<file path="config.mk">
export PLATFORM = ihp-sg13g2
export DESIGN_NAME = envelope_shaper
export DESIGN_NICKNAME = d
export VERILOG_FILES = /design/src/rtl/envelope_shaper.sv
export SDC_FILE = /design/constraint.sdc
export NUM_CORES = 1
export LEC_CHECK = 0
export BUFFER_PORTS_ARGS = -buffer_cell sg13g2_buf_2
export CAP_MARGIN = 10
export CORE_MARGIN = 18
export CORE_UTILIZATION = 45
export DETAILED_ROUTE_END_ITERATION = 8
export SYNTH_ARGS = -nofsm -noshare
export SYNTH_HDL_FRONTEND = slang
export SYNTH_SLANG_ARGS = --single-unit
</file>
<file path="constraint.sdc">
create_clock -name clk -period 6.8 [get_ports clk]
set_input_delay 0 -clock clk [delete_from_list [all_inputs] [get_ports clk]]
set_output_delay 0 -clock clk [all_outputs]
set_load 0.1 [all_outputs]
</file>
<file path="src/rtl/envelope_shaper.sv">
// ADSR amplitude envelope applied to the harmonic sample stream.
// The envelope steps only on sample ticks; each tick also emits one shaped sample a cycle later.
module envelope_shaper #(
  parameter logic [15:0] ATTACK_STEP  = 16'd137,
  parameter logic [15:0] DECAY_STEP   = 16'd27,
  parameter logic [15:0] RELEASE_STEP = 16'd14
) (
  input  logic               clk,
  input  logic               reset,
  input  logic               note_start,
  input  logic               note_held,
  input  logic [15:0]        sustain_level,
  input  logic signed [17:0] sample_in,
  input  logic               sample_in_ready,
  output logic signed [17:0] sample_out,
  output logic               sample_out_ready,
  output logic [15:0]        env_level,
  output logic               busy
);

  typedef enum logic [2:0] {
    IDLE,
    ATTACK,
    DECAY,
    SUSTAIN,
    RELEASE
  } state_t;

  state_t      state_reg, state_next;
  logic [15:0] env_reg, env_next;

  // One extra bit on each step result exposes overflow/borrow for the clamps.
  logic [16:0] attack_sum;
  logic [16:0] decay_diff;
  logic [16:0] release_diff;

  assign attack_sum   = {1'b0, env_reg} + {1'b0, ATTACK_STEP};
  assign decay_diff   = {1'b0, env_reg} - {1'b0, DECAY_STEP};
  assign release_diff = {1'b0, env_reg} - {1'b0, RELEASE_STEP};

  // Envelope is treated as a non-negative Q0.16 gain, so it gets a zero sign bit.
  logic signed [34:0] product;
  assign product = 35'(sample_in) * 35'($signed({1'b0, env_reg}));

  always_comb begin
    state_next = state_reg;
    env_next   = env_reg;
    if (note_start) begin
      // Retrigger keeps the current level so the restart is click-free.
      state_next = ATTACK;
    end else if (sample_in_ready) begin
      case (state_reg)
        IDLE: begin
          env_next = '0;
        end
        ATTACK: begin
          if (!note_held) begin
            state_next = RELEASE;
          end else if (attack_sum[16] || (attack_sum[15:0] == 16'hFFFF)) begin
            env_next   = 16'hFFFF;
            state_next = DECAY;
          end else begin
            env_next = attack_sum[15:0];
          end
        end
        DECAY: begin
          if (!note_held) begin
            state_next = RELEASE;
          end else if (decay_diff[16] || (decay_diff[15:0] <= sustain_level)) begin
            env_next   = sustain_level;
            state_next = SUSTAIN;
          end else begin
            env_next = decay_diff[15:0];
          end
        end
        SUSTAIN: begin
          if (!note_held) begin
            state_next = RELEASE;
          end else begin
            env_next = sustain_level;
          end
        end
        RELEASE: begin
          if (release_diff[16] || (release_diff[15:0] == 16'h0000)) begin
            env_next   = '0;
            state_next = IDLE;
          end else begin
            env_next = release_diff[15:0];
          end
        end
        default: begin
          env_next   = '0;
          state_next = IDLE;
        end
      endcase
    end
  end

  always_ff @(posedge clk) begin
    if (reset) begin
      state_reg        <= IDLE;
      env_reg          <= '0;
      sample_out       <= '0;
      sample_out_ready <= 1'b0;
    end else begin
      state_reg        <= state_next;
      env_reg          <= env_next;
      sample_out_ready <= sample_in_ready;
      if (sample_in_ready) begin
        // Product uses the pre-update envelope; floor shift keeps |out| <= |in|.
        sample_out <= 18'(product >>> 16);
      end
    end
  end

  assign env_level = env_reg;
  assign busy      = (state_reg != IDLE);

endmodule

</file>
==> impl_metrics.py, run 1 <==
metrics = {
    "run_status": {
        "outcome": "finished clean",
    },
    "global_routing": {
        "track_usage_pct": 10.2,
        "grt_pass1_wl_um": 120000,
        "grt_overflow_total": 0,
        "antenna_found_initial": 0,
        "grt_max_degree": 9,
        "grt_pass1_vias": 18800,
    },
    "cells_and_area": {
        "final_cell_mix": "nand2_1, xnor2_1, o21ai_1, nor2_1, buf_1",
        "finalNetCount": 3182,
        "fill_cells": 4832,
        "finalInstanceArea_um2": 32500,
        "final_common_cell": "nand2_1",
        "area_growth_pct": -1.49,
        "largest_reg_flops": 18,
        "diodes": 0,
        "drive_above_1_share_pct": 3.02,
    },
    "setup_path": {
        "startpoint_type": "flop",
        "cp.required_ns": 6.85,
        "crit_path_max_incr_delay_ns": 0.32,
        "critPathCapture": "sample_out[16]",
        "r2r_cells": 30,
        "reg2reg_from": "env_level[5]",
        "ff2ff_setup_slack_ns": 1.49,
        "cp-startpoint": "env_level[5]",
        "cp_slowest_cell": "xnor2_1",
        "end_kind": "flop",
        "crit_family": "compound AO/OA/AOI/OAI gates",
        "critPathKind": "flop to flop",
        "worstPathArrival_ns": 5.36,
        "crit_fanout": 8,
        "worstReg2RegEnd": "sample_out[16]",
        "crit_cells": 30,
        "critPathBufInv": 3,
    },
    "floorplanning": {
        "die_w_um": 307,
        "core_area_um2": 72500,
        "die_area_um2": 94100,
        "pin_count": 75,
        "fp.dieH_um": 307,
        "tapCellCount": 0,
        "initial_utilization_pct": 45.5,
        "core.rowCount": 71,
    },
    "power": {
        "power_w": 0.00239,
        "p_comb_share_pct": 76.5,
        "p_clk_share_pct": 7.0,
        "p_sw_w": 0.00123,
        "leakage_nw": 2580,
        "power_density_nw_per_um2": 73.5,
        "seqPwrFrac_pct": 16.5,
        "p_int_w": 0.00116,
        "irDropWorstVdd_mv": 2.91,
        "p_sw_share_pct": 51.3,
    },
    "timing": {
        "period_share_pct": 78.1,
        "setup_viol": 0,
        "fin_tns_setup_ns": 0,
        "rsz0062_at_grt": "no",
        "skew_ns": 0.00543,
        "max_freq_mhz": 188,
        "min_period_ns": 5.31,
        "worst_pin_slew_ns": 0.605,
        "holdWs_ns": 0.102,
        "fanout_violations": 0,
        "maxSlewViolCount": 0,
        "slew-limit-headroom_pct": 75.9,
        "finalHoldViolations": 0,
    },
    "hold_path": {
        "min_from": "note_held",
        "min_path_cells": 4,
        "worstHoldPathType": "primary input to flop",
    },
    "run": {
        "cap_violations": 0,
    },
    "placement": {
        "io_buffers": 74,
        "post_dp_cell_area_um2": 32200,
        "place_congestion": 0.480,
        "hpwl_um": 63800,
    },
    "synthesis": {
        "seq_area_frac_synth_pct": 5.65,
        "syn_avg_cell_area_um2": 10.5,
        "ys_types": 38,
        "ys_ff_latch": 38,
        "synthCells": 3127,
        "synth_warnings": 1,
        "syn_area_um2": 33000,
    },
    "clocking": {
        "cts_buffers": 9,
        "clock_latency_ns": 0.18,
        "path_clk_slew_ns": 0.03,
        "cts_buffer_depth": 2,
        "post_cts_resized": 0,
        "cts_root_buf": "buf_8",
        "cts_tree": "done",
        "htreeDepth": 3,
        "clock-sinks": 38,
    },
    "detailed_routing": {
        "wl_per_cell_um": 24.0,
        "drc": 0,
        "num_vias": 20400,
        "drt_iter0_drc": 1411,
        "dr.pass1.iters": 5,
        "viasPerCell": 6.48,
        "wirelength_um": 75400,
        "ant_nets": 0,
    },
}
## logic make-up (layout without fill, tap and decap cells)
family	count (synthesis)	after routing	synth area share, %
and+or+nand+nor	1329	1329	33.5
xor gates and xnor gates	576	576	25.4
other	1	38	0.0220
AOI/OAI and AO/OA	753	753	22.9
buffers and inverters	403	382	11.1
DFF	38	38	5.65
muxes	27	27	1.49
## through the flow
step | worst slack, ns | util, % | std cells
after global routing | 0.967 | 44.8 | 3143
after floorplan | 2.34 | - | 3164
after detailed placement | 1.52 | 44.4 | 3130
final | 1.49 | 44.8 | 3143
after CTS | 1.47 | 44.8 | 3143
after global placement | 1.70 | 44.4 | 3130
## Yosys cell counts, drive strengths merged
cell type    instances  share of area [%]
a21o                79                3.0
a21oi              211                5.9
a221oi              44                1.9
a22oi               92                3.0
and2                85                2.3
and3                11               0.42
and4                 9               0.40
buf                319                9.7
dfrbpq              38                5.6
dlygate4sd2          1              0.044
inv                 83                1.4
mux2                27                1.5
nand2              493                 11
nand2b              91                2.5
nand3               84                2.3
nand3b              19               0.73
nand4               49                1.6
nor2               273                6.0
nor2b               56                1.5
nor3                65                1.8
nor4                17               0.59
o21ai              327                9.0
or2                 64                1.8
or3                  7               0.27
or4                  6               0.26
tiehi                1              0.022
xnor2              409                 18
xor2               167                7.4
## worst min-delay path, delay by kind of cell
kind                   cells  cell delay (ns)
AND/OR/NAND/NOR            3             0.18
buffers and inverters      1             0.07
## power groups by stage
stage	combinational, W	clock [W]	sequential [W]
after floorplan	0.00139	0	0.000560
after global placement	0.00177	0	0.000397
after detailed placement	0.00182	0	0.000398
after CTS	0.00182	0.000171	0.000395
after global routing	0.00201	0.000182	0.000400
final	0.00183	0.000168	0.000394
## timing repair
| item | CTS | global route |
|---|---|---|
| endpoints found under the setup margin | 0 | 0 |
| hold buffers | 2 | 0 |
| setup buffers | 0 | 0 |
| hold endpoints to repair | 4 | 0 |
## worst min-delay path by stage
stage	endpoint	slack (ns)
5_1_grt	state_reg[1]	0.08
3_3_place_gp	state_reg[2]	0.15
2_1_floorplan	state_reg[2]	0.06
3_5_place_dp	state_reg[2]	0.15
6_report	state_reg[1]	0.10
4_1_cts	state_reg[1]	0.08
## cell type report
type / count / area (um2) / share of cell area, %
inverters: 83 / 452 / 1.39
clock inverters: 2 / 10.9 / 0.0335
tie cells: 38 / 276 / 0.849
repair buffers: 288 / 2240 / 6.90
flip-flops and latches: 38 / 1860 / 5.73
multi-input cells: 2685 / 27400 / 84.4
clock buffers: 9 / 212 / 0.653
## per-layer routing
| layer | part of all wire [%] | vias up | wire (um) | GRT usage [%] |
|---|---|---|---|---|
| Metal5 | 0.13 | - | 99 | 0 |
| Metal4 | 6.8 | 9 | 5150 | 0.462 |
| Metal2 | 54 | 9179 | 40700 | 27.7 |
| Metal1 | - | 10400 | - | - |
| Metal3 | 39 | 808 | 29400 | 14.2 |
Note: power is estimated with default switching activity, not from simulation.
==> run 2, diff against run 1 <==
Clock period 6.8 ns to 4.6 ns, I/O delays scaled along.
==> impl_metrics.py, run 2 (same netlist as run 1, synthesis figures left out) <==
metrics = {
    "run_status": {
        "outcome": "finished clean",
    },
    "detailed_routing": {
        "wirelength_um": 79400,
        "viasPerCell": 6.40,
        "wl_per_cell_um": 23.7,
        "wl_metal2_um": 42000,
        "drc": 0,
        "drt_iter0_drc": 1621,
        "dr.pass1.iters": 5,
        "ant_nets": 0,
        "route.metal4.wl_um": 6710,
        "num_vias": 21400,
        "dr_wl_metal3_um": 30700,
    },
    "setup_path": {
        "cp_slowest_cell": "a221oi_1",
        "crit_path_max_incr_delay_ns": 0.29,
        "crit_family": "compound AO/OA/AOI/OAI gates",
        "crit_top_cell": "o21ai_1",
        "end_kind": "flop",
        "cp.required_ns": 4.65,
        "worstPathArrival_ns": 4.42,
        "critPathBufInv": 3,
        "startpoint_type": "flop",
        "critPathKind": "flop to flop",
        "crit_fanout": 7,
    },
    "placement": {
        "place_congestion": 0.487,
        "post_dp_cell_area_um2": 32900,
        "io_buffers": 74,
        "hpwl_um": 65500,
    },
    "timing": {
        "maxSlewViolCount": 0,
        "rsz0062_at_grt": "yes",
        "skew_ns": 0.00975,
        "min_period_ns": 4.37,
        "slew-limit-headroom_pct": 82.2,
        "worst_pin_slew_ns": 0.447,
        "fanout_violations": 0,
        "max_freq_mhz": 229,
        "holdWs_ns": 0.106,
        "finalHoldViolations": 0,
        "period_share_pct": 95.0,
        "fin_tns_setup_ns": 0,
        "setup_viol": 0,
    },
    "power": {
        "leakage_nw": 2480,
        "p_clk_share_pct": 6.9,
        "power_density_nw_per_um2": 108,
        "power_w": 0.00374,
        "p_sw_w": 0.00189,
        "seqPwrFrac_pct": 15.6,
        "p_comb_share_pct": 77.5,
        "p_int_w": 0.00185,
        "p_sw_share_pct": 50.6,
        "irDropWorstVdd_mv": 1.90,
    },
    "cells_and_area": {
        "area_growth_pct": 4.70,
        "final_common_cell": "nand2_1",
        "finalNetCount": 3383,
        "drive_above_1_share_pct": 6.55,
        "largest_reg_flops": 18,
        "final_cell_mix": "nand2_1, xnor2_1, buf_1, o21ai_1, nor2_1",
        "diodes": 0,
        "fin_util_pct": 47.6,
        "finalInstanceArea_um2": 34500,
    },
    "global_routing": {
        "grt_pass1_vias": 19300,
        "grt_overflow_total": 0,
        "antenna_found_initial": 0,
        "grt_pass1_wl_um": 123000,
        "grt_max_degree": 9,
        "track_usage_pct": 10.5,
    },
    "floorplanning": {
        "fp.dieH_um": 307,
        "core_area_um2": 72500,
        "tapCellCount": 0,
        "core.rowCount": 71,
        "initial_utilization_pct": 45.5,
        "die_w_um": 307,
        "die_area_um2": 94100,
        "pin_count": 75,
    },
    "run": {
        "cap_violations": 0,
    },
    "clocking": {
        "cts_buffer_depth": 2,
        "cts_tree": "done",
        "cts_buffers": 9,
        "path_clk_slew_ns": 0.04,
        "clock_latency_ns": 0.19,
        "cts_root_buf": "buf_8",
        "htreeDepth": 3,
        "clock-sinks": 38,
    },
    "hold_path": {
        "worstHoldPathType": "primary input to flop",
    },
}
## run 2: worst register-to-register path, delay by kind of cell (launching register included)
family	cells	stage delay, ns
simple gates	8	0.93
xor+xnor	3	0.36
flops	1	0.23
buf+inv	3	0.38
compound gates	17	2.35
## run 2: area by class of cell
cell class	instances	area, um2
clock buffers	9	212
tie cells	38	276
repair buffers	489	4060
fillers	4732	38000
multi-input cells	2685	27600
flip-flops and latches	38	1880
inverters	83	452
clock inverters	2	10.9
## run 2: worst paths after layout
kind                               startpoint             end  slack (ns)  depth (start not counted)
worst max-delay path             env_level[4]  sample_out[16]        0.23                         31
worst min register to register  sample_out[4]   sample_out[4]        0.30                          2
worst min-delay path                note_held    state_reg[1]        0.11                          4
worst max register to register   env_level[4]  sample_out[16]        0.23                         31
## run 2: repair_timing
action / CTS / global route
hold endpoints to repair: 3 / 0
resized for setup: 0 / 102
endpoints found under the setup margin: 4 / 24
hold buffers: 3 / 0
setup buffers: 8 / 113
pin swaps: 5 / 127
## run 2: power groups by stage
stage          combinational [W]  clock (W)  sequential, W
2_1_floorplan            0.00205          0       0.000828
3_3_place_gp             0.00266          0       0.000584
3_5_place_dp             0.00274          0       0.000586
4_1_cts                  0.00276   0.000262       0.000581
5_1_grt                  0.00318   0.000277       0.000590
6_report                 0.00290   0.000256       0.000583
## run 2: layer usage
layer	global-route usage, %	share of wire, %	vias to the layer above
Metal5	0	0.037	-
Metal3	14.6	39	1001
Metal2	28.0	53	9633
Metal4	0.979	8.5	8
Metal1	-	-	10800
## run 2: stage by stage
| step | std cells | setup slack [ns] |
|---|---|---|
| after global routing | 3344 | -0.127 |
| after global placement | 3209 | -0.0137 |
| final | 3344 | 0.231 |
| after detailed placement | 3209 | -0.128 |
| after CTS | 3231 | 0.00918 |
| after floorplan | 3164 | 0.135 |
==> run 3, diff against run 2 <==
Settings changed: SETUP_SLACK_MARGIN from default to 0.3.
==> impl_metrics.py, run 3 (same netlist as run 1, synthesis figures left out) <==
metrics = {
    "run_status": {
        "outcome": "finished clean",
    },
    "detailed_routing": {
        "dr.pass1.iters": 5,
        "viasPerCell": 6.31,
        "wirelength_um": 81000,
        "ant_nets": 0,
        "drt_iter0_drc": 1616,
        "wl_per_cell_um": 23.3,
        "num_vias": 21900,
        "drc": 0,
    },
    "timing": {
        "slew-limit-headroom_pct": 83.8,
        "fin_tns_setup_ns": 0,
        "min_period_ns": 4.59,
        "fanout_violations": 0,
        "max_freq_mhz": 218,
        "setup_viol": 0,
        "timing.final.ws_setup_ns": 0.00617,
        "period_share_pct": 99.9,
        "skew_ns": 0.00849,
        "worst_pin_slew_ns": 0.407,
        "finalHoldViolations": 0,
        "rsz0062_at_grt": "yes",
        "maxSlewViolCount": 0,
    },
    "floorplanning": {
        "core.rowCount": 71,
        "initial_utilization_pct": 45.5,
        "tapCellCount": 0,
        "pin_count": 75,
        "fp.dieH_um": 307,
        "die_w_um": 307,
        "core_area_um2": 72500,
        "die_area_um2": 94100,
    },
    "cells_and_area": {
        "final_cell_mix": "nand2_1, buf_1, xnor2_1, o21ai_1, nor2_1",
        "final_common_cell": "nand2_1",
        "finalNetCount": 3502,
        "area_growth_pct": 7.92,
        "largest_reg_flops": 18,
        "drive_above_1_share_pct": 7.55,
        "diodes": 0,
        "finalInstanceArea_um2": 35600,
    },
    "clocking": {
        "cts_tree": "done",
        "path_clk_slew_ns": 0.03,
        "clock_latency_ns": 0.18,
        "cts_buffers": 9,
        "cts_buffer_depth": 2,
        "htreeDepth": 3,
        "cts_root_buf": "buf_8",
        "clock-sinks": 38,
    },
    "setup_path": {
        "startpoint_type": "flop",
        "critPathKind": "flop to flop",
        "crit_top_cell": "buf_1",
        "critPathBufInv": 25,
        "crit_family": "buffers and inverters",
        "worstPathArrival_ns": 4.65,
        "ff2ff_setup_slack_ns": 0.006,
        "crit_fanout": 5,
        "worstReg2RegEnd": "sample_out[2]",
        "crit_path_max_incr_delay_ns": 0.25,
        "reg2reg_from": "env_level[3]",
        "cp.required_ns": 4.65,
        "end_kind": "flop",
        "r2r_cells": 46,
        "cp_slowest_cell": "dfrbpq_2",
    },
    "run": {
        "cap_violations": 0,
    },
    "placement": {
        "io_buffers": 74,
        "hpwl_um": 64700,
        "pre_cts_ws_ns": -0.0341,
        "place_congestion": 0.483,
        "post_dp_cell_area_um2": 32900,
    },
    "hold_path": {
        "min_from": "sample_in_ready",
        "min_path_cells": 3,
        "worstHoldPathType": "primary input to flop",
        "hold_end": "sample_out[15]",
    },
    "global_routing": {
        "antenna_found_initial": 1,
        "track_usage_pct": 10.6,
        "grt_pass1_wl_um": 124000,
        "grt_max_degree": 9,
        "grt_overflow_total": 0,
        "grt_pass1_vias": 19500,
    },
    "power": {
        "power_density_nw_per_um2": 113,
        "irDropWorstVdd_mv": 6.75,
        "leakage_nw": 2420,
    },
}
## run 3: cell count changes in the layout (fill, tap and decap cells not counted), sizes merged
cell,delta
buf,+124
## run 3: power breakdown
group / internal, W / total, W / switching, W
clock network: 0.000157 / 0.000269 / 0.000110
logic: 0.00131 / 0.00318 / 0.00187
registers: 0.000553 / 0.000585 / 0.0000312
total: 0.00203 / 0.00404 / 0.00201
## run 3: timing repair
action	in CTS	in global routing
setup buffers	144	104
hold buffers	3	0
gates resized for setup	38	93
endpoints found under the hold margin	3	0
endpoints found under the setup margin	7	28
cloned	0	0
pin swaps	78	124
## run 3: layout make-up
cell class | instances | area (um2)
fill | 4671 | 36900
clock buffer | 14 | 249
timing repair buffer | 608 | 4960
inverter | 83 | 452
multi-input combinational | 2685 | 27800
sequential | 38 | 1880
clock inverter | 2 | 10.9
tie | 38 | 276
## run 3: worst max path at each step
stage	from	to	slack, ns	cells after the start
5_1_grt	env_level[6]	sample_out[4]	-0.34	46
3_3_place_gp	env_level[4]	sample_out[16]	0.04	29
4_1_cts	env_level[3]	sample_out[4]	0.25	43
2_1_floorplan	env_level[9]	sample_out[16]	0.32	33
3_5_place_dp	env_level[4]	sample_out[16]	-0.03	29
6_report	env_level[3]	sample_out[2]	0.006	46
## run 3: worst min-delay path, stage by stage
cell and delay [ns]:
buf_2 0.09, a21oi_1 0.08, nor2_1 0.03
## run 3: routing by layer
layer,vias to the layer above,track usage [%],wire length [um]
Metal5,-,0,20
Metal1,11000,-,-
Metal3,1021,14.5,30700
Metal4,2,1.02,6860
Metal2,9858,28.7,43400
## run 3: through the flow
stage	utilization (%)	total power [W]	cells	hold slack, ns
after floorplan	-	0.00288	3164	0.0583
after global placement	45.3	0.00324	3201	0.150
after detailed placement	45.3	0.00331	3201	0.155
after CTS	47.4	0.00382	3364	0.0198
after global routing	49.1	0.00437	3468	0.0488
final	49.1	0.00404	3468	0.0533
